The PDK used here is ASAP7 with modified .lib files: the timing, capacitance and power values were changed, while the .lef, .gds and wire RC files are unchanged. All results below are for the modified .lib, and differ from what the original PDK gives.

$ cat src/rtl/rv2t_csr_mmode_pkg.sv
// Shared constants for the machine-mode CSR block: CSR addresses, write
// operation encodings, interrupt cause codes, mstatus bit positions and
// the fixed identification values.
package rv2t_csr_mmode_pkg;

   localparam logic [11:0] CSR_MSTATUS       = 12'h300;
   localparam logic [11:0] CSR_MISA          = 12'h301;
   localparam logic [11:0] CSR_MIE           = 12'h304;
   localparam logic [11:0] CSR_MTVEC         = 12'h305;
   localparam logic [11:0] CSR_MCOUNTINHIBIT = 12'h320;
   localparam logic [11:0] CSR_MSCRATCH      = 12'h340;
   localparam logic [11:0] CSR_MEPC          = 12'h341;
   localparam logic [11:0] CSR_MCAUSE        = 12'h342;
   localparam logic [11:0] CSR_MTVAL         = 12'h343;
   localparam logic [11:0] CSR_MIP           = 12'h344;
   localparam logic [11:0] CSR_MCYCLE        = 12'hB00;
   localparam logic [11:0] CSR_MINSTRET      = 12'hB02;
   localparam logic [11:0] CSR_MCYCLEH       = 12'hB80;
   localparam logic [11:0] CSR_MINSTRETH     = 12'hB82;
   localparam logic [11:0] CSR_MVENDORID     = 12'hF11;
   localparam logic [11:0] CSR_MARCHID       = 12'hF12;
   localparam logic [11:0] CSR_MIMPID        = 12'hF13;
   localparam logic [11:0] CSR_MHARTID       = 12'hF14;

   typedef enum logic [1:0] {
      WOP_WRITE = 2'b00,
      WOP_SET   = 2'b01,
      WOP_CLEAR = 2'b10,
      WOP_RSVD  = 2'b11
   } wop_e;

   localparam logic [4:0] IRQ_MSI       = 5'd3;
   localparam logic [4:0] IRQ_MTI       = 5'd7;
   localparam logic [4:0] IRQ_MEI       = 5'd11;
   localparam int         IRQ_PLAT_BASE = 16;

   localparam int MSTATUS_MIE_BIT  = 3;
   localparam int MSTATUS_MPIE_BIT = 7;

   localparam logic [31:0] ID_VENDOR = 32'h0000_0000;
   localparam logic [31:0] ID_ARCH   = 32'h0000_0000;
   localparam logic [31:0] ID_IMP    = 32'h0000_0001;
   localparam logic [31:0] ID_HART   = 32'h0000_0000;
   // misa extension field: base integer ISA only (bit 8, 'I')
   localparam logic [25:0] MISA_EXT  = 26'h000_0100;

endpackage

$ cat src/rtl/rv2t_csr_counter.sv
// Free-running CSR counter (mcycle / minstret style). Low and high XLEN
// halves are separately writable; a write wins over the same-cycle increment.
module rv2t_csr_counter
   import rv2t_csr_mmode_pkg::*;
#(
   parameter int XLEN  = 32,
   parameter int WIDTH = 64
) (
   input  logic            clk,
   input  logic            reset_n,
   input  logic            sync_reset,
   input  logic            i_inc,
   input  logic            i_inhibit,
   input  logic            i_wr_lo,
   input  logic            i_wr_hi,
   input  logic [XLEN-1:0] i_wdata,
   output logic [XLEN-1:0] o_lo,
   output logic [XLEN-1:0] o_hi
);

   localparam int HI_BITS = WIDTH - XLEN;

   logic [WIDTH-1:0] r_count;
   // Upper operand bits are dropped when the counter is narrower than 2*XLEN
   logic             w_unused_wdata;

   assign w_unused_wdata = ^i_wdata;

   // Count, with half-word writes overriding the increment
   always_ff @(posedge clk or negedge reset_n) begin
      if (!reset_n) begin
         r_count <= '0;
      end else if (sync_reset) begin
         r_count <= '0;
      end else if (i_wr_lo) begin
         r_count[XLEN-1:0] <= i_wdata;
      end else if (i_wr_hi) begin
         r_count[WIDTH-1:XLEN] <= i_wdata[HI_BITS-1:0];
      end else if (i_inc && !i_inhibit) begin
         r_count <= r_count + 1'b1;
      end
   end

   assign o_lo = r_count[XLEN-1:0];
   assign o_hi = XLEN'(r_count[WIDTH-1:XLEN]);

endmodule

$ cat src/rtl/rv2t_csr_mmode.sv
// Machine-mode CSR file for a small RV32 core: trap entry/return, interrupt
// pending/enable with cause selection, mtvec target computation and the
// cycle/instret counters. Reads are registered (one cycle latency); any
// illegal access suppresses both the read response and the write.
module rv2t_csr_mmode
   import rv2t_csr_mmode_pkg::*;
#(
   parameter int XLEN             = 32,
   parameter int COUNTER_BITS     = 64,
   parameter int NUM_PLATFORM_IRQ = 4,
   parameter int VECTORED_EN      = 1,
   localparam int PIRQ_W          = (NUM_PLATFORM_IRQ > 0) ? NUM_PLATFORM_IRQ : 1
) (
   input  logic              clk,
   input  logic              reset_n,
   input  logic              sync_reset,
   input  logic              exe_enable,
   input  logic              read_enable,
   input  logic [11:0]       read_addr,
   output logic              read_en_out,
   output logic [XLEN-1:0]   read_data_out,
   input  logic              write_enable,
   input  logic [11:0]       write_addr,
   input  logic [XLEN-1:0]   write_data_in,
   input  logic [1:0]        write_op,
   input  logic              timer_triggered,
   input  logic              sw_irq,
   input  logic              ext_irq,
   input  logic [PIRQ_W-1:0] platform_irq,
   input  logic              activate_exception,
   input  logic              is_interrupt,
   input  logic [3:0]        exception_code,
   input  logic [XLEN-1:0]   exception_PC,
   input  logic [XLEN-1:0]   exception_addr,
   input  logic              mret,
   output logic              illegal_access,
   output logic [XLEN-1:0]   mtvec_out,
   output logic [XLEN-1:0]   mepc_out,
   output logic [XLEN-1:0]   trap_addr_out,
   output logic              irq_req_out,
   output logic [4:0]        irq_code_out
);

   localparam logic [XLEN-1:0] PLAT_MASK =
      ((XLEN'(1) << NUM_PLATFORM_IRQ) - XLEN'(1)) << IRQ_PLAT_BASE;
   localparam logic [XLEN-1:0] MIE_MASK = XLEN'(32'h0000_0888) | PLAT_MASK;
   localparam logic [XLEN-1:0] MISA_VAL = (XLEN'(1) << (XLEN - 2)) | XLEN'(MISA_EXT);

   logic            r_mstatus_mie;
   logic            r_mstatus_mpie;
   logic [XLEN-1:0] r_mie;
   logic [XLEN-1:0] r_mtvec;
   logic [XLEN-1:0] r_mscratch;
   logic [XLEN-1:0] r_mepc;
   logic [XLEN-1:0] r_mcause;
   logic [XLEN-1:0] r_mtval;
   logic            r_mtip;
   logic            r_timer_q;
   logic            r_inhibit_cy;
   logic            r_inhibit_ir;
   logic            r_rd_en;
   logic [XLEN-1:0] r_rd_data;
   logic            r_illegal;

   logic [XLEN-1:0] w_mstatus;
   logic [XLEN-1:0] w_mip;
   logic [XLEN-1:0] w_mcountinhibit;
   logic [XLEN-1:0] w_cy_lo, w_cy_hi, w_ir_lo, w_ir_hi;
   logic [XLEN:0]   w_rd_lookup;
   logic [XLEN:0]   w_wr_lookup;
   logic            w_rw_slot;
   logic            w_rd_req, w_wr_req;
   logic            w_wr_legal;
   logic            w_illegal;
   logic            w_rd_fire, w_wr_fire;
   logic [XLEN-1:0] w_wr_old;
   logic [XLEN-1:0] w_wr_value;
   logic            w_timer_rise;
   logic [XLEN-1:0] w_pend;
   logic [XLEN-1:0] w_base;

   // Returns {implemented, current value} for a CSR address
   function automatic logic [XLEN:0] csr_lookup(input logic [11:0] addr);
      logic [XLEN:0] res;
      res = '0;
      case (addr)
         CSR_MVENDORID:     res = {1'b1, XLEN'(ID_VENDOR)};
         CSR_MARCHID:       res = {1'b1, XLEN'(ID_ARCH)};
         CSR_MIMPID:        res = {1'b1, XLEN'(ID_IMP)};
         CSR_MHARTID:       res = {1'b1, XLEN'(ID_HART)};
         CSR_MISA:          res = {1'b1, MISA_VAL};
         CSR_MSTATUS:       res = {1'b1, w_mstatus};
         CSR_MIE:           res = {1'b1, r_mie};
         CSR_MIP:           res = {1'b1, w_mip};
         CSR_MTVEC:         res = {1'b1, r_mtvec};
         CSR_MSCRATCH:      res = {1'b1, r_mscratch};
         CSR_MEPC:          res = {1'b1, r_mepc};
         CSR_MCAUSE:        res = {1'b1, r_mcause};
         CSR_MTVAL:         res = {1'b1, r_mtval};
         CSR_MCOUNTINHIBIT: res = {1'b1, w_mcountinhibit};
         CSR_MCYCLE:        res = {1'b1, w_cy_lo};
         CSR_MCYCLEH:       res = {1'b1, w_cy_hi};
         CSR_MINSTRET:      res = {1'b1, w_ir_lo};
         CSR_MINSTRETH:     res = {1'b1, w_ir_hi};
         default:           res = '0;
      endcase
      return res;
   endfunction

   // Read-only views assembled from live inputs and stored bits
   always_comb begin
      w_mstatus                   = '0;
      w_mstatus[12:11]            = 2'b11;
      w_mstatus[MSTATUS_MPIE_BIT] = r_mstatus_mpie;
      w_mstatus[MSTATUS_MIE_BIT]  = r_mstatus_mie;
      w_mcountinhibit             = '0;
      w_mcountinhibit[0]          = r_inhibit_cy;
      w_mcountinhibit[2]          = r_inhibit_ir;
      w_mip                       = '0;
      w_mip[3]                    = sw_irq;
      w_mip[7]                    = r_mtip;
      w_mip[11]                   = ext_irq;
      for (int i = 0; i < NUM_PLATFORM_IRQ; i++) begin
         w_mip[IRQ_PLAT_BASE + i] = platform_irq[i];
      end
   end

   // Request arbitration: trap entry and mret pre-empt CSR accesses
   always_comb begin
      w_rd_lookup = csr_lookup(read_addr);
      w_wr_lookup = csr_lookup(write_addr);
      w_rw_slot   = !activate_exception && !mret;
      w_rd_req    = w_rw_slot && read_enable;
      w_wr_req    = w_rw_slot && write_enable;
      w_wr_legal  = w_wr_lookup[XLEN] && (write_addr[11:10] != 2'b11);
      w_illegal   = (w_rd_req && !w_rd_lookup[XLEN]) || (w_wr_req && !w_wr_legal);
      w_rd_fire   = w_rd_req && !w_illegal;
      w_wr_fire   = w_wr_req && !w_illegal;
      w_wr_old    = w_wr_lookup[XLEN-1:0];
   end

   // CSRRW / CSRRS / CSRRC operand merge; reserved encoding behaves as write
   always_comb begin
      w_wr_value = write_data_in;
      case (wop_e'(write_op))
         WOP_SET:   w_wr_value = w_wr_old | write_data_in;
         WOP_CLEAR: w_wr_value = w_wr_old & ~write_data_in;
         default:   w_wr_value = write_data_in;
      endcase
   end

   assign w_timer_rise = timer_triggered && !r_timer_q;

   // mstatus interrupt-enable stack: trap pushes, mret pops, else CSR write
   always_ff @(posedge clk or negedge reset_n) begin
      if (!reset_n) begin
         r_mstatus_mie  <= 1'b0;
         r_mstatus_mpie <= 1'b0;
      end else if (sync_reset) begin
         r_mstatus_mie  <= 1'b0;
         r_mstatus_mpie <= 1'b0;
      end else if (activate_exception) begin
         r_mstatus_mpie <= r_mstatus_mie;
         r_mstatus_mie  <= 1'b0;
      end else if (mret) begin
         r_mstatus_mie  <= r_mstatus_mpie;
         r_mstatus_mpie <= 1'b1;
      end else if (w_wr_fire && write_addr == CSR_MSTATUS) begin
         r_mstatus_mie  <= w_wr_value[MSTATUS_MIE_BIT];
         r_mstatus_mpie <= w_wr_value[MSTATUS_MPIE_BIT];
      end
   end

   // Trap-cause registers: loaded on trap entry, otherwise CSR-writable
   always_ff @(posedge clk or negedge reset_n) begin
      if (!reset_n) begin
         r_mepc   <= '0;
         r_mcause <= '0;
         r_mtval  <= '0;
      end else if (sync_reset) begin
         r_mepc   <= '0;
         r_mcause <= '0;
         r_mtval  <= '0;
      end else if (activate_exception) begin
         r_mepc   <= {exception_PC[XLEN-1:1], 1'b0};
         r_mcause <= {is_interrupt, {(XLEN-5){1'b0}}, exception_code};
         r_mtval  <= exception_addr;
      end else if (w_wr_fire) begin
         if (write_addr == CSR_MEPC)   r_mepc   <= {w_wr_value[XLEN-1:1], 1'b0};
         if (write_addr == CSR_MCAUSE) r_mcause <= w_wr_value;
         if (write_addr == CSR_MTVAL)  r_mtval  <= w_wr_value;
      end
   end

   // Plain configuration CSRs; mtvec mode is WARL (only direct or vectored)
   always_ff @(posedge clk or negedge reset_n) begin
      if (!reset_n) begin
         r_mie        <= '0;
         r_mtvec      <= '0;
         r_mscratch   <= '0;
         r_inhibit_cy <= 1'b0;
         r_inhibit_ir <= 1'b0;
      end else if (sync_reset) begin
         r_mie        <= '0;
         r_mtvec      <= '0;
         r_mscratch   <= '0;
         r_inhibit_cy <= 1'b0;
         r_inhibit_ir <= 1'b0;
      end else if (w_wr_fire) begin
         if (write_addr == CSR_MIE) r_mie <= w_wr_value & MIE_MASK;
         if (write_addr == CSR_MTVEC) begin
            r_mtvec <= {w_wr_value[XLEN-1:2],
                        (VECTORED_EN != 0 && w_wr_value[1:0] == 2'b01) ? 2'b01 : 2'b00};
         end
         if (write_addr == CSR_MSCRATCH) r_mscratch <= w_wr_value;
         if (write_addr == CSR_MCOUNTINHIBIT) begin
            r_inhibit_cy <= w_wr_value[0];
            r_inhibit_ir <= w_wr_value[2];
         end
      end
   end

   // MTIP: set by a timer rising edge, which beats a same-cycle clear
   always_ff @(posedge clk or negedge reset_n) begin
      if (!reset_n) begin
         r_timer_q <= 1'b0;
         r_mtip    <= 1'b0;
      end else if (sync_reset) begin
         r_timer_q <= 1'b0;
         r_mtip    <= 1'b0;
      end else begin
         r_timer_q <= timer_triggered;
         if (w_timer_rise) begin
            r_mtip <= 1'b1;
         end else if (w_wr_fire && write_addr == CSR_MIP) begin
            r_mtip <= w_wr_value[7];
         end
      end
   end

   // Registered read response and illegal-access pulse
   always_ff @(posedge clk or negedge reset_n) begin
      if (!reset_n) begin
         r_rd_en   <= 1'b0;
         r_rd_data <= '0;
         r_illegal <= 1'b0;
      end else if (sync_reset) begin
         r_rd_en   <= 1'b0;
         r_rd_data <= '0;
         r_illegal <= 1'b0;
      end else begin
         r_rd_en   <= w_rd_fire;
         r_illegal <= w_illegal;
         if (w_rd_fire) r_rd_data <= w_rd_lookup[XLEN-1:0];
      end
   end

   rv2t_csr_counter #(.XLEN(XLEN), .WIDTH(COUNTER_BITS)) u_mcycle (
      .clk        (clk),
      .reset_n    (reset_n),
      .sync_reset (sync_reset),
      .i_inc      (1'b1),
      .i_inhibit  (r_inhibit_cy),
      .i_wr_lo    (w_wr_fire && write_addr == CSR_MCYCLE),
      .i_wr_hi    (w_wr_fire && write_addr == CSR_MCYCLEH),
      .i_wdata    (w_wr_value),
      .o_lo       (w_cy_lo),
      .o_hi       (w_cy_hi)
   );

   rv2t_csr_counter #(.XLEN(XLEN), .WIDTH(COUNTER_BITS)) u_minstret (
      .clk        (clk),
      .reset_n    (reset_n),
      .sync_reset (sync_reset),
      .i_inc      (exe_enable),
      .i_inhibit  (r_inhibit_ir),
      .i_wr_lo    (w_wr_fire && write_addr == CSR_MINSTRET),
      .i_wr_hi    (w_wr_fire && write_addr == CSR_MINSTRETH),
      .i_wdata    (w_wr_value),
      .o_lo       (w_ir_lo),
      .o_hi       (w_ir_hi)
   );

   // Interrupt request and cause: MEI > MSI > MTI > lowest platform line
   always_comb begin
      w_pend       = w_mip & r_mie;
      irq_req_out  = r_mstatus_mie && (|w_pend);
      irq_code_out = 5'd0;
      for (int i = NUM_PLATFORM_IRQ - 1; i >= 0; i--) begin
         if (w_pend[IRQ_PLAT_BASE + i]) irq_code_out = 5'(IRQ_PLAT_BASE + i);
      end
      if (w_pend[7])  irq_code_out = IRQ_MTI;
      if (w_pend[3])  irq_code_out = IRQ_MSI;
      if (w_pend[11]) irq_code_out = IRQ_MEI;
   end

   // Trap target: vectored offset applies to interrupts only
   always_comb begin
      w_base        = {r_mtvec[XLEN-1:2], 2'b00};
      trap_addr_out = w_base;
      if (r_mtvec[1:0] == 2'b01 && is_interrupt) begin
         trap_addr_out = w_base + XLEN'({exception_code, 2'b00});
      end
   end

   assign read_en_out    = r_rd_en;
   assign read_data_out  = r_rd_data;
   assign illegal_access = r_illegal;
   assign mtvec_out      = r_mtvec;
   assign mepc_out       = r_mepc;

endmodule

$ cat config.mk
export PLATFORM = asap7
export DESIGN_NAME = rv2t_csr_mmode
export DESIGN_NICKNAME = d
export VERILOG_FILES = /design/src/rtl/rv2t_csr_mmode_pkg.sv /design/src/rtl/rv2t_csr_counter.sv /design/src/rtl/rv2t_csr_mmode.sv
export SDC_FILE = /design/constraint.sdc
export NUM_CORES = 1
export LEC_CHECK = 0
export BUFFER_PORTS_ARGS = -buffer_cell BUFx2_ASAP7_75t_R
export CORE_UTILIZATION = 66
export CORNER = TC
export DETAILED_ROUTE_END_ITERATION = 16
export GPL_TIMING_DRIVEN = 0
export MAX_ROUTING_LAYER = M5
export PLACE_DENSITY = 0.87
export SKIP_CTS_REPAIR_TIMING = 1
export SYNTH_ARGS = -nofsm -noshare
export SYNTH_HDL_FRONTEND = slang
export SYNTH_SLANG_ARGS = --single-unit
export TC_NLDM_LIB_FILES = /design/modified/asap7sc7p5t_AO_RVT_TT_nldm_211120.lib /design/modified/asap7sc7p5t_INVBUF_RVT_TT_nldm_220122.lib /design/modified/asap7sc7p5t_OA_RVT_TT_nldm_211120.lib /design/modified/asap7sc7p5t_SIMPLE_RVT_TT_nldm_211120.lib /design/modified/asap7sc7p5t_SEQ_RVT_TT_nldm_220123.lib
$ cat constraint.sdc
# times in ps, capacitances in fF
create_clock -name clk -period 1360 [get_ports clk]
set_clock_uncertainty 5 [all_clocks]
set_input_delay 0 -clock clk [delete_from_list [all_inputs] [get_ports clk]]
set_output_delay 0 -clock clk [all_outputs]
set_load 5 [all_outputs]
$ cat asap7_excerpts/config.mk
# From asap7/config.mk (excerpt)
# A value set with ?= is a default, which the design's own settings replace.
export DONT_USE_CELLS          = *x1p*_ASAP7* *xp*_ASAP7*
export DONT_USE_CELLS          += SDF* ICG*
export IO_PLACER_H             ?= M4
export IO_PLACER_V             ?= M5
export MIN_ROUTING_LAYER       ?= M2
export MIN_CLK_ROUTING_LAYER   ?= M4
export MAX_ROUTING_LAYER       ?= M7
$ cat asap7_excerpts/tech.lef
# From asap7/lef/asap7_tech_1x_201209.lef (excerpt)
LAYER M1
  TYPE ROUTING ;
  DIRECTION VERTICAL ;
  PITCH 0.036 ;
  WIDTH 0.018 ;
END M1
LAYER M2
  TYPE ROUTING ;
  DIRECTION HORIZONTAL ;
  WIDTH 0.018 ;
  PITCH 0.045 0.036 ;
END M2
LAYER M3
  TYPE ROUTING ;
  DIRECTION VERTICAL ;
  PITCH 0.036 ;
  WIDTH 0.018 ;
END M3
LAYER M4
  TYPE ROUTING ;
  DIRECTION HORIZONTAL ;
  PITCH 0.048 ;
  WIDTH 0.024 ;
END M4
LAYER M5
  TYPE ROUTING ;
  DIRECTION VERTICAL ;
  PITCH 0.048 ;
  WIDTH 0.024 ;
END M5
LAYER M6
  TYPE ROUTING ;
  DIRECTION HORIZONTAL ;
  PITCH 0.064 ;
  WIDTH 0.032 ;
END M6
LAYER M7
  TYPE ROUTING ;
  DIRECTION VERTICAL ;
  PITCH 0.064 ;
  WIDTH 0.032 ;
  TYPE ROUTING ;
  DIRECTION VERTICAL ;
END M7
# From asap7/lef/asap7sc7p5t_28_R_1x_220121a.lef (excerpt)
SITE asap7sc7p5t
  CLASS CORE ;
  SIZE 0.054 BY 0.270 ;
END asap7sc7p5t
$ cat asap7_excerpts/setRC.tcl
# From asap7/setRC.tcl (excerpt)
# kohm/um and fF/um, for estimates until the routed wires are extracted.
set_layer_rc -layer M2 -resistance 4.62311E-02 -capacitance 1.84542E-01
set_layer_rc -layer M3 -resistance 3.63251E-02 -capacitance 1.53955E-01
set_layer_rc -layer M4 -resistance 2.03083E-02 -capacitance 1.89434E-01
set_layer_rc -layer M5 -resistance 1.93005E-02 -capacitance 1.71593E-01
set_layer_rc -layer M6 -resistance 1.18619E-02 -capacitance 1.76146E-01
set_layer_rc -layer M7 -resistance 1.25311E-02 -capacitance 1.47030E-01
set_wire_rc -signal -resistance 3.23151E-02 -capacitance 1.73323E-01
set_wire_rc -clock -resistance 5.13971E-02 -capacitance 1.44549E-01
$ cat asap7_excerpts/modified/cells.lib
/* Modified .lib (not the original ASAP7 values) */
/* Excerpt of the modified library that the flow read. Cells: for some kinds of gate, the type with
   the most instances after synthesis of run 1. It also covers part of the worst setup path after
   layout of run 1. Delay tables are given for some arcs of that path, cut to the rows and columns
   near its slews and loads. Where several tables fit an arc's edges, the slowest sets its delay;
   tables that set no delay on this path are left out. The other tables are samples, cut to their
   first index points. All files have the units and conditions of the first. Everything else is left
   out. */
/* /design/modified/asap7sc7p5t_AO_RVT_TT_nldm_211120.lib (modified) */
library (asap7sc7p5t_AO_RVT_TT_nldm_211120) {
  delay_model : table_lookup;
  capacitive_load_unit (1,ff);
  leakage_power_unit : "1pW";
  time_unit : "1ps";
  voltage_unit : "1V";
  nom_voltage : 0.7;
  lu_table_template (delay_template_7x7_x1) {
    variable_1 : input_net_transition;
    variable_2 : total_output_net_capacitance;
  }
  cell (AO21x1_ASAP7_75t_R) {
    area : 0.08748;
    leakage_power () {
      value : 156.52;
    }
    pin (Y) {
      direction : output;
      function : "(A1 * A2) + (B)";
      timing () {
        related_pin : "A1";
        timing_sense : positive_unate;
        timing_type : combinational;
        cell_rise (delay_template_7x7_x1) {
          index_1 ("5, 10, 20");
          index_2 ("0.72, 1.44");
          values ( \
            "15.9871, 19.1249", \
            "17.0494, 20.1857", \
            "19.0007, 22.1403" \
          );
        }
      }
    }
    pin (A1) {
      direction : input;
      capacitance : 0.589387;
    }
    pin (A2) {
      direction : input;
      capacitance : 0.604221;
    }
    pin (B) {
      direction : input;
      capacitance : 0.604981;
    }
  }
}
/* /design/modified/asap7sc7p5t_INVBUF_RVT_TT_nldm_220122.lib (modified) */
library (asap7sc7p5t_INVBUF_RVT_TT_nldm_211120) {
  lu_table_template (delay_template_7x7_x1) {
    variable_1 : input_net_transition;
    variable_2 : total_output_net_capacitance;
  }
  power_lut_template (power_template_7x7_x1) {
    variable_1 : input_transition_time;
    variable_2 : total_output_net_capacitance;
  }
  cell (BUFx2_ASAP7_75t_R) {
    area : 0.0729;
    leakage_power () {
      value : 173.261;
    }
    pin (Y) {
      direction : output;
      function : "A";
      timing () {
        related_pin : "A";
        timing_sense : positive_unate;
        timing_type : combinational;
        cell_rise (delay_template_7x7_x1) {
          index_1 ("10, 20");
          index_2 ("1.44, 2.88, 5.76, 11.52");
          values ( \
            "20.6426, 24.2234, 30.9352, 43.4784", \
            "24.2064, 27.8114, 34.3733, 46.9135" \
          );
        }
      }
      internal_power () {
        related_pin : "A";
        rise_power (power_template_7x7_x1) {
          index_1 ("5, 10");
          index_2 ("1.44, 2.88");
          values ( \
            "0.15989, 0.167536", \
            "0.156536, 0.163547" \
          );
        }
      }
    }
    pin (A) {
      direction : input;
      capacitance : 0.448794;
    }
  }
  cell (INVx1_ASAP7_75t_R) {
    area : 0.04374;
    leakage_power () {
      value : 39.3923;
    }
    pin (Y) {
      direction : output;
      function : "!A";
      timing () {
        related_pin : "A";
        timing_sense : negative_unate;
        timing_type : combinational;
        cell_rise (delay_template_7x7_x1) {
          index_1 ("40, 80, 160");
          index_2 ("1.44, 2.88");
          values ( \
            "14.489, 19.7653", \
            "19.6863, 27.1185", \
            "26.8133, 37.1427" \
          );
        }
      }
    }
    pin (A) {
      direction : input;
      capacitance : 0.51454;
    }
  }
}
/* /design/modified/asap7sc7p5t_OA_RVT_TT_nldm_211120.lib (modified) */
library (asap7sc7p5t_OA_RVT_TT_nldm_211120) {
  lu_table_template (delay_template_7x7_x1) {
    variable_1 : input_net_transition;
    variable_2 : total_output_net_capacitance;
  }
  cell (OA21x2_ASAP7_75t_R) {
    area : 0.10206;
    leakage_power () {
      value : 142.258;
    }
    pin (Y) {
      direction : output;
      function : "(A1 * B) + (A2 * B)";
      timing () {
        related_pin : "A1";
        timing_sense : positive_unate;
        timing_type : combinational;
        cell_rise (delay_template_7x7_x1) {
          index_1 ("5, 10, 20");
          index_2 ("1.44, 2.88, 5.76");
          values ( \
            "20.4039, 23.9713, 30.1632", \
            "21.8751, 25.4401, 31.6243", \
            "25.0772, 28.5881, 34.7832" \
          );
        }
      }
    }
    pin (A1) {
      direction : input;
      capacitance : 0.593512;
    }
    pin (A2) {
      direction : input;
      capacitance : 0.625833;
    }
    pin (B) {
      direction : input;
      capacitance : 0.61274;
    }
  }
}
/* /design/modified/asap7sc7p5t_SIMPLE_RVT_TT_nldm_211120.lib (modified) */
library (asap7sc7p5t_SIMPLE_RVT_TT_nldm_211120) {
  lu_table_template (delay_template_7x7_x1) {
    variable_1 : input_net_transition;
    variable_2 : total_output_net_capacitance;
  }
  power_lut_template (power_template_7x7_x1) {
    variable_1 : input_transition_time;
    variable_2 : total_output_net_capacitance;
  }
  cell (AND2x2_ASAP7_75t_R) {
    area : 0.08748;
    pin (Y) {
      direction : output;
      function : "(A * B)";
      timing () {
        related_pin : "A";
        timing_sense : positive_unate;
        timing_type : combinational;
        cell_rise (delay_template_7x7_x1) {
          index_1 ("10, 20, 40, 80");
          index_2 ("1.44, 2.88");
          values ( \
            "20.6363, 24.2075", \
            "22.944, 26.5091", \
            "26.7385, 30.3632", \
            "32.1899, 35.9699" \
          );
        }
      }
    }
    pin (A) {
      direction : input;
      capacitance : 0.565491;
    }
    pin (B) {
      direction : input;
      capacitance : 0.615797;
    }
  }
  cell (AND3x1_ASAP7_75t_R) {
    area : 0.08748;
    leakage_power () {
      value : 134.011;
    }
    pin (Y) {
      direction : output;
      function : "(A * B * C)";
    }
    pin (A) {
      direction : input;
      capacitance : 0.690013;
    }
    pin (B) {
      direction : input;
      capacitance : 0.647028;
    }
    pin (C) {
      direction : input;
      capacitance : 0.646179;
    }
  }
  cell (FAx1_ASAP7_75t_R) {
    area : 0.20412;
    leakage_power () {
      value : 205.823;
    }
    pin (CON) {
      direction : output;
      function : "(!A * !B) + (!A * !CI) + (!B * !CI)";
      timing () {
        related_pin : "CI";
        timing_sense : negative_unate;
        timing_type : combinational;
        when : "(A * !B)";
        cell_fall (delay_template_7x7_x1) {
          index_1 ("5, 10, 20, 40");
          index_2 ("1.44, 2.88, 5.76");
          values ( \
            "16.1838, 23.5661, 38.2217", \
            "17.6597, 25.0484, 39.6997", \
            "20.4152, 27.8873, 42.4523", \
            "26.1174, 33.5841, 48.3249" \
          );
        }
      }
    }
    pin (SN) {
      direction : output;
      function : "(A * B * !CI) + (A * !B * CI) + (!A * B * CI) + (!A * !B * !CI)";
    }
    pin (A) {
      direction : input;
      capacitance : 1.82696;
    }
    pin (B) {
      direction : input;
      capacitance : 1.99671;
    }
    pin (CI) {
      direction : input;
      capacitance : 1.49446;
    }
  }
  cell (NAND2x1_ASAP7_75t_R) {
    area : 0.08748;
    leakage_power () {
      value : 119.519;
    }
    pin (Y) {
      direction : output;
      function : "(!A) + (!B)";
      timing () {
        related_pin : "A";
        timing_sense : negative_unate;
        timing_type : combinational;
        cell_rise (delay_template_7x7_x1) {
          index_1 ("5, 10, 20");
          index_2 ("0.72, 1.44");
          values ( \
            "7.36774, 9.47232", \
            "8.58567, 10.7593", \
            "11.183, 13.3157" \
          );
        }
      }
    }
    pin (A) {
      direction : input;
      capacitance : 1.22783;
    }
    pin (B) {
      direction : input;
      capacitance : 1.22801;
    }
  }
  cell (NOR2x1_ASAP7_75t_R) {
    area : 0.08748;
    leakage_power () {
      value : 73.8565;
    }
    pin (Y) {
      direction : output;
      function : "(!A * !B)";
      timing () {
        related_pin : "A";
        timing_sense : negative_unate;
        timing_type : combinational;
        cell_rise (delay_template_7x7_x1) {
          index_1 ("5, 10, 20");
          index_2 ("0.72, 1.44");
          values ( \
            "7.50189, 9.76969", \
            "8.71725, 11.003", \
            "10.6469, 13.1903" \
          );
        }
      }
    }
    pin (A) {
      direction : input;
      capacitance : 1.19162;
    }
    pin (B) {
      direction : input;
      capacitance : 1.21044;
    }
  }
  cell (OR3x1_ASAP7_75t_R) {
    area : 0.08748;
    leakage_power () {
      value : 70.1384;
    }
    pin (Y) {
      direction : output;
      function : "(A) + (B) + (C)";
      timing () {
        related_pin : "C";
        timing_sense : positive_unate;
        timing_type : combinational;
        cell_fall (delay_template_7x7_x1) {
          index_1 ("10, 20, 40, 80, 160");
          index_2 ("0.72, 1.44, 2.88, 5.76");
          values ( \
            "36.3425, 40.8385, 48.2763, 61.1044", \
            "38.9531, 43.4429, 50.8499, 63.7199", \
            "43.563, 48.097, 55.5553, 68.389", \
            "50.1638, 54.8904, 62.6076, 75.6644", \
            "59.9339, 64.9873, 73.1308, 86.6701" \
          );
        }
      }
      internal_power () {
        related_pin : "C";
        rise_power (power_template_7x7_x1) {
          index_1 ("5, 10");
          index_2 ("0.72, 1.44");
          values ( \
            "0.143932, 0.149954", \
            "0.138625, 0.144535" \
          );
        }
      }
    }
    pin (A) {
      direction : input;
      capacitance : 0.632915;
    }
    pin (B) {
      direction : input;
      capacitance : 0.591776;
    }
    pin (C) {
      direction : input;
      capacitance : 0.592082;
    }
  }
  cell (TIEHIx1_ASAP7_75t_R) {
    area : 0.04374;
    leakage_power () {
      value : 1.2188;
    }
    pin (H) {
      direction : output;
      function : "1";
    }
  }
  cell (XNOR2x2_ASAP7_75t_R) {
    area : 0.16038;
    leakage_power () {
      value : 307.498;
    }
    pin (Y) {
      direction : output;
      function : "(A * B) + (!A * !B)";
      timing () {
        related_pin : "B";
        timing_sense : negative_unate;
        timing_type : combinational;
        when : "!A";
        cell_rise (delay_template_7x7_x1) {
          index_1 ("10, 20, 40");
          index_2 ("1.44, 2.88, 5.76");
          values ( \
            "33.3059, 36.9799, 43.7088", \
            "36.6489, 40.3507, 47.0811", \
            "42.1893, 45.8877, 52.6154" \
          );
        }
      }
    }
    pin (A) {
      direction : input;
      capacitance : 0.885116;
    }
    pin (B) {
      direction : input;
      capacitance : 0.855717;
    }
  }
}
/* /design/modified/asap7sc7p5t_SEQ_RVT_TT_nldm_220123.lib (modified) */
library (asap7sc7p5t_SEQ_RVT_TT_nldm_220123) {
  lu_table_template (delay_template_7x7) {
    variable_1 : input_net_transition;
    variable_2 : total_output_net_capacitance;
  }
  power_lut_template (passive_power_template_7x1) {
    variable_1 : input_transition_time;
  }
  cell (DFFASRHQNx1_ASAP7_75t_R) {
    area : 0.37908;
    leakage_power () {
      value : 383.778;
    }
    pin (QN) {
      direction : output;
      function : "IQN";
      timing () {
        related_pin : "CLK";
        timing_sense : non_unate;
        timing_type : rising_edge;
        cell_fall (delay_template_7x7) {
          index_1 ("10, 20");
          index_2 ("5.76, 11.52");
          values ( \
            "95.5544, 120.633", \
            "99.4557, 124.536" \
          );
        }
      }
    }
    pin (CLK) {
      direction : input;
      capacitance : 0.546221;
      internal_power () {
        when : "(!D * !RESETN * !SETN * !QN)";
        rise_power (passive_power_template_7x1) {
          index_1 ("5, 10, 20");
          values ( \
            "0.336438, 0.332776, 0.326627" \
          );
        }
      }
    }
    pin (D) {
      direction : input;
      capacitance : 0.662781;
    }
    pin (RESETN) {
      direction : input;
      capacitance : 0.872952;
    }
    pin (SETN) {
      direction : input;
      capacitance : 1.27375;
    }
    ff (IQN,IQNN) {
      clear : "!SETN";
      clocked_on : "CLK";
      next_state : "!D";
      preset : "!RESETN";
    }
  }
}
# results with the modified .lib
Word level (Yosys, flattened, before mapping)
Index checks and enable logic that the tools add are counted.
W data, S select, Z words.
{ "totals": {"register_bits": 360, "output_inout_bits": 136} }
{ "classes": {"addsub": 3, "n_eq_ne": 47, "mux": 67, "bitwise": 4, "n_reduce_logical": 54} }
{ "op_table": {"columns": ["cell", "n"], "rows": [
  ["$pmux W33 S16", 2],
  ["$mux W32", 32],
  ["$mux W64", 4],
  ["$eq A12 B10 Y1 const B", 20],
  ["$eq A12 B12 Y1 const B", 16],
  ["$add A64 B1 Y64 const B", 2],
  ["$pmux W32 S2", 1],
  ["$mux W5", 7],
  ["$add A32 B6 Y32", 1],
  ["$and A20 B32 Y32", 1],
  ["$and A32 B32 Y32", 1],
  ["$not A32 Y32", 1],
  ["$or A32 B32 Y32", 1],
  ["$reduce_or A32 Y1", 1],
  ["$reduce_and A2 Y1", 11],
  ["$mux W1", 21],
  ["$reduce_bool A3 Y1", 7],
  ["$logic_and A1 B1 Y1", 18],
  ["$ne A3 B2 Y1 const B", 4],
  ["$reduce_bool A2 Y1", 6],
  ["$logic_not A1 Y1", 7],
  ["$eq A2 B1 Y1 const B", 3],
  ["$ne A2 B2 Y1 const B", 3],
  ["$reduce_or A3 Y1", 2],
  ["3 further kinds", 3]
]} }

Logic depth before layout (Yosys ltp)
Gate-level depths: netlist of run 1.
{ "logic_depth": {"depth_word": 14, "mapped_depth": 14} }

Hierarchy
Synthesis of run 1 repeated with hierarchy kept, for this count alone.
{ "hier_totals": {"cells_unflattened": 3031, "area_unflattened_um2": 388.367} }
{ "by_module_without_submodules": {"columns": ["mod", "instances", "cells_per_inst", "area_per_inst_um2"], "rows": [
  ["rv2t_csr_mmode", 1, 1847, 242.917],
  ["rv2t_csr_counter", 2, 592, 72.725]
]} }

Least setup slack after synthesis of run 1
Ideal clock, no wire load.
{ "synth_path": {"kind": "register to output", "start": "reg r_mtvec[2], in the netlist mtvec_out[2]", "end": "out trap_addr_out[28]", "arrival_time_ps": 654.5, "required_time_ps": 1355.0, "setup_slack_ps": 700.5, "path_stages_with_launch": 15, "n_path_buf": 1, "path_cell_list": "DFFASRHQNx1 INVx1 AND2x2 MAJx2 MAJx2 FAx1 OR4x1 OR5x1 OR4x1 OR3x1 OR2x2 OR3x1 BUFx2 OR4x1 XNOR2x2"} }
{ "synth_via": {"elab_chain_len": 2} }
{ "synth_rtl": {"columns": ["element", "line_no", "rtl"], "rows": [
  ["start, declared", "rv2t_csr_mmode.sv:52", "logic [XLEN-1:0] r_mtvec;"],
  ["start signal, assigned", "rv2t_csr_mmode.sv:212", "r_mtvec <= {w_wr_value[XLEN-1:2],"],
  ["$add A32 B6 Y32", "rv2t_csr_mmode.sv:302", "trap_addr_out = w_base + XLEN'({exception_code, 2'b00});"],
  ["$mux W32", "rv2t_csr_mmode.sv:301", "if (r_mtvec[1:0] == 2'b01 && is_interrupt) begin"],
  ["end, declared", "rv2t_csr_mmode.sv:39", "output logic [XLEN-1:0] trap_addr_out,"]
]} }
No other way between the ends.

Worst setup path after layout of run 1
Same ends and word-level chain as after synthesis.

The excerpt's cells in the synthesized netlist of run 1
{ "synth_cell_usage": {"columns": ["lib_cell", "n", "area_um2"], "rows": [
  ["DFFASRHQNx1", 333, 126.234],
  ["BUFx2", 330, 24.057],
  ["INVx1", 276, 12.072],
  ["OR3x1", 249, 21.783],
  ["AO21x1", 166, 14.522],
  ["OA21x2", 157, 16.023],
  ["NAND2x1", 151, 13.209],
  ["NOR2x1", 125, 10.935],
  ["AND3x1", 61, 5.336],
  ["AND2x2", 57, 4.986],
  ["XNOR2x2", 44, 7.057],
  ["FAx1", 2, 0.408],
  ["TIEHIx1", 1, 0.044],
  ["types not in the excerpt (31)", 1014, 132.663],
  ["total", 2966, 389.330]
]} }

Slew, load and delay along the final worst setup path of run 1
Extracted parasitics: loads include the wires, and delays are computed at the effective capacitance, not at the whole load.
{ "layout_path_start": {"kind": "register to output", "launch_clk_at_ps": 106.8} }
{ "layout_path_arcs": {"columns": ["lib_cell", "pins", "edge_in_out", "wire_delay_in_ps", "input_transition_ps", "output_load_fF", "arc_delay_ps"], "rows": [
  ["DFFASRHQNx1", "CLK->QN", "rise->fall", 0.0, 16.9, 5.99, 98.9],
  ["INVx1", "A->Y", "fall->rise", 0.5, 69.1, 2.31, 22.3],
  ["AND2x2", "A->Y", "rise->rise", 0.4, 26.8, 1.99, 25.5],
  ["MAJx2", "C->Y", "rise->rise", 0.3, 14.4, 1.45, 22.4],
  ["MAJx2", "C->Y", "rise->rise", 0.2, 11.6, 2.09, 23.1],
  ["FAx1", "CI->CON", "rise->fall", 0.4, 14.2, 1.69, 20.1],
  ["OR4x1", "D->Y", "fall->fall", 0.1, 32.7, 3.06, 66.2],
  ["OR5x1", "E->Y", "fall->fall", 0.1, 40.0, 4.36, 86.6],
  ["OR4x1", "D->Y", "fall->fall", 0.5, 55.4, 3.22, 70.9],
  ["OR3x1", "C->Y", "fall->fall", 0.5, 41.5, 3.10, 56.7],
  ["OR2x2", "B->Y", "fall->fall", 0.2, 35.8, 4.71, 48.7],
  ["OR3x1", "C->Y", "fall->fall", 0.4, 31.0, 0.62, 40.9],
  ["BUFx2", "A->Y", "fall->fall", 0.0, 14.5, 7.96, 36.1],
  ["OR4x1", "D->Y", "fall->fall", 1.2, 36.3, 1.37, 57.4],
  ["XNOR2x2", "B->Y", "fall->rise", 0.2, 23.7, 1.07, 36.7],
  ["BUFx2", "A->Y", "rise->rise", 0.2, 12.2, 5.25, 30.3]
]} }
{ "layout_path_end": {"arrival_time_ps": 855.3, "required_time_ps": 1355.0, "setup_slack_ps": 499.7} }

# results with the modified .lib
==> results of run 1 <==
==> per-layer routing <==
layer / global-route usage / vias up / share of wire
M1: - / 12745 / -
M2: 0.546 / 21097 / 0.21
M3: 0.536 / 7729 / 0.43
M4: 0.183 / 1832 / 0.25
M5: 0.118 / 0 / 0.10
M6: - / 0 / 0
M7: - / - / 0
==> flip-flops by register name, summed over array words and instances, names as in the netlist <==
register and count:
r_mcause 32, mtvec_out 31, illegal_access 1, r_mstatus_mpie 1, r_mie 7, u_mcycle.r_count 64
r_mscratch 32, r_mtip 1, mepc_out 31, read_en_out 1, r_mtval 32, r_inhibit_cy 1
u_minstret.r_count 64, r_inhibit_ir 1, r_timer_q 1, read_data_out 32, r_mstatus_mie 1
==> worst max-delay path, stage by stage (launching register included) <==
cell	delay, ps
DFFASRHQNx1	99
INVx1	22
AND2x2	26
MAJx2	22
MAJx2	23
FAx1	20
OR4x1	66
OR5x1	87
OR4x1	71
OR3x1	57
OR2x2	49
OR3x1	41
BUFx2	36
OR4x1	57
XNOR2x2	37
BUFx2	30
==> synthesized netlist by cell type, drive strengths merged, types with 35 or more instances <==
master,n
AOI22,39
OR3,249
OR4,90
NAND2,151
AOI21,53
AND4,35
XNOR2,44
OA22,46
OA222,88
OA21,157
NOR2,125
AO32,45
INV,276
AND3,61
BUF,348
OR2,85
OA211,99
AO22,37
AO21,166
OAI21,86
OAI22,84
AND2,57
DFFASRHQN,333
==> where the power goes <==
group          switching [mW]  internal [mW]
logic                  0.0977         0.0585
registers              0.0135          0.231
clock network           0.130          0.153
==> per-stage QoR <==
step	utilization	setup slack, ps	hold slack [ps]
6_report	0.813	500	-0.656
5_1_grt	0.813	492	-0.853
4_1_cts	0.758	530	-112
3_3_place_gp	0.735	561	19.2
2_1_floorplan	-	701	-29.5
3_5_place_dp	0.738	646	2.16
==> cell families (layout without fill, tap and decap cells) <==
group           Yosys count  in the layout
compound gates         1027           1027
xor+xnor                 54             54
fa+ha+maj                 4              4
buf+inv                 624           1373
flops                   333            333
other cells               2            337
simple gates            922            922
==> layout make-up <==
cell class	instances	area, sq um	share of cell area
plain buffers	348	25.7	0.0543
clock buffers	36	10.1	0.0214
clock inverters	8	1.63	0.00345
inverters	276	12.1	0.0255
multi-input cells	2007	225	0.475
flip-flops and latches	333	126	0.266
well taps	178	5.19	0.0110
tie cells	337	14.7	0.0311
repair buffers	705	52.8	0.112
==> worst max path at each step <==
stage	endpoint	slack [ps]
after floorplan	trap_addr_out[28]	701
after global placement	mtvec_out[20]$_DFFE_PN0P_	561
after detailed placement	trap_addr_out[28]	646
after CTS	trap_addr_out[28]	530
after global routing	trap_addr_out[28]	492
final	trap_addr_out[28]	500
==> impl_results.md, run 1 <==
* Status: complete, but fails checks
* Failing checks: negative hold slack
* PortBufs at 261
* Number of cell rows at 89
* Antenna Cells at 0
* Drt first pass iters at 7
* Adder-cell share of the synthesized area at 0.00172
* Share of the synthesized area in the top cell type at 0.324
* Final wirelength at 18700 um
* Compound-gate portion of the synthesized area at 0.335
* M2 WL at 4000 um
* Clock Path Buffers at 3
* Yosys cell types at 44
* Via density at 10.3
* Synthesized-area fraction occupied by and/or/nand/nor cells at 0.219
* Die width at 26.3 um
* Post-Place Cell Area at 430 sq um
* Max cap viols at 0
* Commonest non-fill, non-tap cell in the layout: BUFx2
* Area growth syn-to-layout at 21.7%
* Starting Density at 0.668
* Required @ worst endpoint at 1355 ps
* DP Cell Count at 3744
* XOR/XNOR Fraction of Synth Area at 0.0222
* WS Path Type: reg -> out
* Pleak at 447 nW
* Max H-tree Level at 1
* M4 Wirelength at 4630 um
* Crit path capture type: output pin
* CTS tree: done
* Slew HR at 0.308
* Final period utilization at 0.633
* Synth area leaders: DFFASRHQNx1, BUFx2, OR3x1, OA21x2, OA222x2
* Critical path launch point type: flop
* Critical Path AT at 855 ps
* PwrDens at 1440 nW/um^2
* Synthesized instance count at 2966
* Critical R2R Capture: u_mcycle.r_count[63]$_DFFE_PN0P_
* CTS root buf: BUFx8
* Gr ovfl total at 0
* DRC at 0
* CP startpoint: mtvec_out[2]$_DFFE_PN0P_
* Largest net degree at the start of global routing at 81
* Syn Area/Cell at 0.131 sq um
* Setup TNS at 0 ps
* R2r worst-path depth at 9
* Min cycle time layout at 860 ps
* Wire per inst at 4.41 um
* Fillers at 2349
* Min Hold Slack at -0.656 ps
* Slew @ Worst Pin at 222 ps
* Post-synth top area cell: DFFASRHQNx1
* FFs w/ async S/R, synth at 1.00
* RSZ-0062 raised after global routing: no
* Gpl congestion at 0.940
* YS warnings at 1
* Peak supply drop at 960 uV
* Most frequent cells in the layout: BUFx2, DFFASRHQNx1, TIEHIx1, INVx1, OR3x1
* Total Power at 0.684 mW
* TritonCTS Sinks at 333
* Clock Pin Slew Worst Setup and Hold Paths at 20 ps
* Min-delay worst type: in -> reg
* Main combinational cell family by area after synthesis: compound AO/OA/AOI/OAI gates
* Core footprint at 583 sq um
* R2r setup slk at 713 ps
* Hold Path Stages at 7
* Largest fanout on the critical path at 7
* Nets at 4176
* Total GRT Usage at 0.363
* # setup viols final at 0
* Max Freq at 1160 MHz
* M3 routed WL at 8120 um
* Final hold violation count at 1
* Final ANT Viol Nets at 0
* First-pass GRT wire length at 22800 um
* Yosys reg bits at 333
* Post-synthesis cell area at 389 sq um
* Min-Delay Endpoint: mepc_out[4]$_DFFE_PN0P_
* Final Max Tran Viols at 0
* Vias at 43403
* RR Startpoint: u_mcycle.r_count[4]$_DFFE_PN0P_
* Num CTS Buffers at 24
* Sequential fraction of the synthesis area at 0.324
* Post-route cell area at 474 sq um
* Die area at 691 sq um
* HPWL after DPL at 13500 um
* Start point of the worst min-delay path: exception_PC[4]
* Ports at 278
* Top FF cell, synth: DFFASRHQNx1
* Clk Latency, worst-skew pair at 111 ps
* Die height at 26.3 um
* Final cell count without fillers at 4228
* Share of cells above drive strength 1 at 0.435
* Drt initial violations at 2013
* Vias in the first global route at 32450
(Power assumes the default switching activity.)
==> run 2, diff against run 1 <==
CORE_UTILIZATION = 61   (was 66)
PLACE_DENSITY = 0.81   (was 0.87)
clock period = 830 ps   (was 1360 ps; I/O delays follow)
# results with the modified .lib
==> impl_results.md, run 2 (same netlist as run 1, synthesis figures left out) <==
* Setup TNS at -17.8 ps (was 0 ps)
* Sw frac at 0.351 (was 0.352)
* Final worst setup slack at -9.80 ps (was 500 ps)
* Max Freq at 1190 MHz
* Nets at 4173 (was 4176)
* Status: complete, but fails checks (unchanged)
* WS Path Type: reg -> out (unchanged)
* Post-route cell area at 473 sq um (was 474 sq um)
* Drt first pass iters at 7 (unchanged)
* CTS root buf: BUFx8 (unchanged)
* TritonCTS Sinks at 333 (unchanged)
* Pleak at 445 nW (was 447 nW)
* # setup viols final at 3 (was 0)
* PwrDens at 2260 nW/um^2 (was 1440 nW/um^2)
* CTS tree: done (unchanged)
* Min-delay worst type: in -> reg (unchanged)
* PortBufs at 261 (unchanged)
* Reg power frac at 0.376 (was 0.358)
* Logic pwr share at 0.235 (was 0.229)
* Via density at 9.93 (was 10.3)
* Post-Place Cell Area at 431 sq um (was 430 sq um)
* Clock share of power at 0.389 (was 0.413)
* Final wirelength at 18100 um (was 18700 um)
* Die width at 27.3 um (was 26.3 um)
* Critical path launch point type: flop (unchanged)
* First-pass GRT wire length at 22800 um (about the same)
* Max cap viols at 0 (unchanged)
* CP startpoint: mtvec_out[2]$_DFFE_PN0P_ (unchanged)
* Slew @ Worst Pin at 246 ps (was 222 ps)
* DRC at 0 (unchanged)
* Final Max Tran Viols at 0 (unchanged)
* Crit path capture type: output pin (unchanged)
* Total GRT Usage at 0.345 (was 0.363)
* Vias in the first global route at 32005 (was 32450)
* Biggest regs: u_mcycle.r_count (64), u_minstret.r_count (64) (unchanged)
* Clk Latency, worst-skew pair at 107 ps (was 111 ps)
* Drt initial violations at 1903 (was 2013)
* Sw Pwr at 0.375 mW (was 0.241 mW)
* Min Hold Slack at -1.01 ps (was -0.656 ps)
* Failing checks: negative hold slack, negative setup slack (was negative hold slack)
* Vias at 42467 (was 43403)
* Ports at 278 (unchanged)
* DP Cell Count at 3799 (was 3744)
* Gpl congestion at 0.938 (was 0.940)
* Final period utilization at 1.01
* Max H-tree Level at 1 (unchanged)
* Min cycle time layout at 840 ps
* Start point of the worst min-delay path: exception_addr[13] (was exception_PC[4])
* RR Startpoint: u_minstret.r_count[1]$_DFFE_PN0P_ (was u_mcycle.r_count[4]$_DFFE_PN0P_)
* Peak supply drop at 1870 uV (was 960 uV)
* Area growth syn-to-layout at 21.6% (was 21.7%)
* Starting Density at 0.615 (was 0.668)
* Gr ovfl total at 0 (unchanged)
* Critical Path AT at 835 ps (was 855 ps)
* Antenna Cells at 0 (unchanged)
* Clock Path Buffers at 3 (unchanged)
* Required @ worst endpoint at 825 ps (was 1355 ps)
* Die area at 743 sq um (was 691 sq um)
* Largest net degree at the start of global routing at 81 (unchanged)
* Clock Pin Slew Worst Setup and Hold Paths at 18 ps (was 20 ps)
* Die height at 27.3 um (was 26.3 um)
* Core footprint at 633 sq um (was 583 sq um)
* HPWL after DPL at 13600 um (was 13500 um)
* Most frequent cells in the layout: BUFx2, DFFASRHQNx1, TIEHIx1, INVx1, OR3x1 (unchanged)
* Dpl ws at 112 ps (was 646 ps)
* Largest fanout on the critical path at 7 (unchanged)
* Final ANT Viol Nets at 0 (unchanged)
* Commonest non-fill, non-tap cell in the layout: BUFx2 (unchanged)
* Num CTS Buffers at 23 (was 24)
* Slew HR at 0.232 (was 0.308)
* Final cell count without fillers at 4277 (was 4228)
* Int Pwr at 0.693 mW (was 0.442 mW)
* Number of cell rows at 93 (was 89)
* Final hold violation count at 1 (unchanged)
* Wire per inst at 4.23 um (was 4.41 um)
* Share of cells above drive strength 1 at 0.434 (was 0.435)
## run 2: changes by cell type in the layout (fill, tap and decap cells not counted), sizes merged
cell     delta
BUF         -3
CKINVDC     -2
INV         -1
## run 2: power groups by stage
stage | Clock [mW] | Combinational [mW] | Sequential [mW]
floorplan | 0 | 0.138 | 0.400
global placement | 0 | 0.198 | 0.410
detailed placement | 0 | 0.202 | 0.409
CTS | 0.407 | 0.203 | 0.400
global route | 0.421 | 0.254 | 0.400
finish | 0.416 | 0.252 | 0.402
## run 2: final cells by class
| cell class | count | area [sq um] |
|---|---|---|
| plain buffers | 348 | 25.7 |
| clock buffers | 35 | 9.19 |
| clock inverters | 5 | 0.729 |
| fillers | 3006 | 160 |
| inverters | 276 | 12.1 |
| multi-input cells | 2007 | 225 |
| flip-flops and latches | 333 | 126 |
| well taps | 233 | 6.79 |
| tie cells | 337 | 14.7 |
| repair buffers | 703 | 52.6 |
## run 2: final timing paths
check                                                endpoint  cells past startpoint  slack, ps
min in group asynchronous  u_minstret.r_count[15]$_DFFE_PN0P_                      7          2
max reg2reg                u_minstret.r_count[44]$_DFFE_PN0P_                     11        196
min reg2reg                     read_data_out[14]$_DFFE_PN0P_                      1         67
max in group asynchronous  u_minstret.r_count[63]$_DFFE_PN0P_                     10        527
max                                         trap_addr_out[22]                     15        -10
min                                   r_mtval[13]$_DFFE_PN0P_                      8         -1
## run 2: metrics by stage
step	power, mW	util
5_1_grt	1.07	0.747
6_report	1.07	0.747
4_1_cts	1.01	0.697
3_3_place_gp	0.608	0.679
3_5_place_dp	0.611	0.681
2_1_floorplan	0.538	-
## run 2: critical path: stages, from the launching register on
cell and delay (ps):
DFFASRHQNx1 85, INVx1 19, AND2x2 24, MAJx2 22
MAJx2 22, FAx1 19, OR4x1 66, OR5x1 87
OR4x1 74, OR3x1 59, OR2x2 49, OR3x1 41
BUFx2 37, OR4x1 55, XNOR2x2 35, BUFx2 30
## run 2: metal layers
layer,wire length (um),global-route usage,share of wire
M6,0,-,0
M7,0,-,0
M4,4410,0.178,0.24
M5,1470,0.0969,0.081
M2,4200,0.531,0.23
M3,7990,0.506,0.44
==> run 3, diff against run 2 <==
CTS_CLUSTER_SIZE = 25   (was not set)
PLACE_DENSITY = 0.83   (was 0.81)
SKIP_CTS_REPAIR_TIMING = not set   (was 1)
# results with the modified .lib
==> impl_results.md, run 3 (same netlist as run 1, synthesis figures left out) <==
* DRC at 0 (unchanged)
* Biggest regs: u_mcycle.r_count (64), u_minstret.r_count (64) (unchanged)
* Grt peak-use layer: M3 (was M2)
* Min-delay worst type: in -> reg (unchanged)
* Wire per inst at 4.29 um (was 4.23 um)
* Crit path largest cell delay at 80 ps (was 87 ps)
* CTS tree: done (unchanged)
* Critical Path AT at 812 ps (was 835 ps)
* Ports at 278 (unchanged)
* Vias in the first global route at 35698 (was 32005)
* Total Power at 1.07 mW (about the same)
* Nets at 4197 (was 4173)
* Total GRT Usage at 0.371 (was 0.345)
* WS Path Type: reg -> out (unchanged)
* GR Util M3 at 0.552 (was 0.506)
* Num CTS Buffers at 23 (unchanged)
* Max Freq at 1220 MHz (was 1190 MHz)
* CTS root buf: BUFx8 (unchanged)
* Number of cell rows at 93 (unchanged)
* CP max-delay cell: DFFASRHQNx1 (was OR5x1)
* Pleak at 447 nW (was 445 nW)
* Required @ worst endpoint at 825 ps (about the same)
* Share of cells above drive strength 1 at 0.437 (was 0.434)
* First-pass GRT wire length at 24700 um (was 22800 um)
* Gpl congestion at 0.910 (was 0.938)
* Starting Density at 0.615 (unchanged)
* Antenna Cells at 0 (unchanged)
* Die height at 27.3 um (unchanged)
* Die width at 27.3 um (unchanged)
* Slew @ Worst Pin at 244 ps (was 246 ps)
* Vias at 43302 (was 42467)
* Clock Pin Slew Worst Setup and Hold Paths at 20 ps (was 18 ps)
* Setup TNS at 0 ps (was -17.8 ps)
* Global Route M2 Usage at 0.546 (was 0.531)
* TritonCTS Sinks at 333 (unchanged)
* CP Buf/Inv Count at 3 (unchanged)
* Crit-path leading delay family: simple AND/OR/NAND/NOR gates (unchanged)
* Die area at 743 sq um (unchanged)
* Final hold violation count at 0 (was 1)
* Drt first pass iters at 6 (was 7)
* Gr ovfl total at 0 (unchanged)
* M4 global-route usage at 0.188 (was 0.178)
* Final ANT Viol Nets at 0 (unchanged)
* Peak supply drop at 1820 uV (was 1870 uV)
* PwrDens at 2260 nW/um^2 (about the same)
* Min cycle time layout at 817 ps (was 840 ps)
* Via density at 10.1 (was 9.93)
* # setup viols final at 0 (was 3)
* Final period utilization at 0.985 (was 1.01)
* Largest fanout on the critical path at 7 (unchanged)
* Final Max Tran Viols at 0 (unchanged)
* Most numerous cell on the critical path: OR4x1 (unchanged)
* Status: complete, no violations (was complete, but fails checks)
* Final wirelength at 18500 um (was 18100 um)
* Drt initial violations at 1962 (was 1903)
* Max cap viols at 0 (unchanged)
* Clk Latency, worst-skew pair at 105 ps (was 107 ps)
* RSZ-0062 raised after global routing: no
* Worst-path cell chain: INVx1 > AND2x2 > MAJx2 > MAJx2 > FAx1 > OR4x1 > OR5x1 > OR4x1 > OR3x1 > OR2x2 > OR3x1 > BUFx2 > OR4x1 > XNOR2x2 > BUFx2 (unchanged)
* R2r setup slk at 193 ps (was 196 ps)
* Most frequent cells in the layout: BUFx2, DFFASRHQNx1, TIEHIx1, INVx1, OR3x1 (unchanged)
* Commonest non-fill, non-tap cell in the layout: BUFx2 (unchanged)
* Slew HR at 0.236 (was 0.232)
* Core footprint at 633 sq um (unchanged)
* Crit path capture type: output pin (unchanged)
* Largest net degree at the start of global routing at 71 (was 81)
* Max H-tree Level at 1 (unchanged)
* HPWL after DPL at 13600 um (about the same)
* Area growth syn-to-layout at 22.0% (was 21.6%)
* Clock Path Buffers at 3 (unchanged)
* Critical path launch point type: flop (unchanged)
* PortBufs at 261 (unchanged)
[run 3: changes by cell type in the layout (fill, tap and decap cells not counted), sizes merged]
cell and change:
BUF +20, INV +1
[run 3: power by group]
part / total, mW / internal [mW] / switching, mW
registers: 0.402 / 0.379 / 0.0230
logic: 0.255 / 0.0966 / 0.158
clock network: 0.417 / 0.217 / 0.200
total: 1.07 / 0.692 / 0.382
[run 3: repair_timing]
item,in CTS,in global routing
endpoints found under the setup margin,0,5
setup buffers,0,5
hold endpoints to repair,448,0
hold buffers,457,0
[run 3: final cells by class]
class / instances / area (sq um)
Clock inverter: 6 / 0.846
Fill cell: 2929 / 158
Sequential cell: 333 / 126
Timing Repair Buffer: 727 / 54.3
Inverter: 276 / 12.1
Multi-Input combinational cell: 2007 / 225
Tie cell: 337 / 14.7
Clock buffer: 31 / 8.92
Buffer: 348 / 25.7
Tap cell: 233 / 6.79
[run 3: path summary, 6_finish.rpt]
path,end,from,cells past startpoint
worst min-delay path,u_mcycle.r_count[12]$_DFFE_PN0P_,write_data_in[12],5
worst min register to register,read_data_out[3]$_DFFE_PN0P_,read_data_out[3]$_DFFE_PN0P_,1
worst max register to register,u_minstret.r_count[44]$_DFFE_PN0P_,u_minstret.r_count[0]$_DFFE_PN0P_,11
max in group asynchronous,u_minstret.r_count[54]$_DFFE_PN0P_,reset_n,10
min in group asynchronous,read_data_out[30]$_DFFE_PN0P_,reset_n,7
worst max-delay path,trap_addr_out[22],mtvec_out[2]$_DFFE_PN0P_,15
[run 3: per-stage QoR]
step                      hold slack, ps  utilization  cells  cell area, sq um  setup WS (ps)
after floorplan                    -29.5            -   3301               404            171
after global placement              20.2        0.679   3795               430           32.4
after detailed placement            4.41        0.681   3799               431            119
after CTS                          0.114        0.749   4293               474           3.07
after global routing                1.67        0.750   4298               475           11.1
final                               2.73        0.750   4298               475           12.8
[run 3: layer usage]
| layer | part of all wire | wire length [um] |
|---|---|---|
| M4 | 0.24 | 4510 |
| M6 | 0 | 0 |
| M3 | 0.44 | 8170 |
| M2 | 0.23 | 4190 |
| M7 | 0 | 0 |
| M5 | 0.085 | 1580 |
[run 3: worst min-delay path, stage by stage]
cell and delay, ps:
BUFx2 15, BUFx2 22, OA31x2 54, NAND2x1 12
AO32x1 23
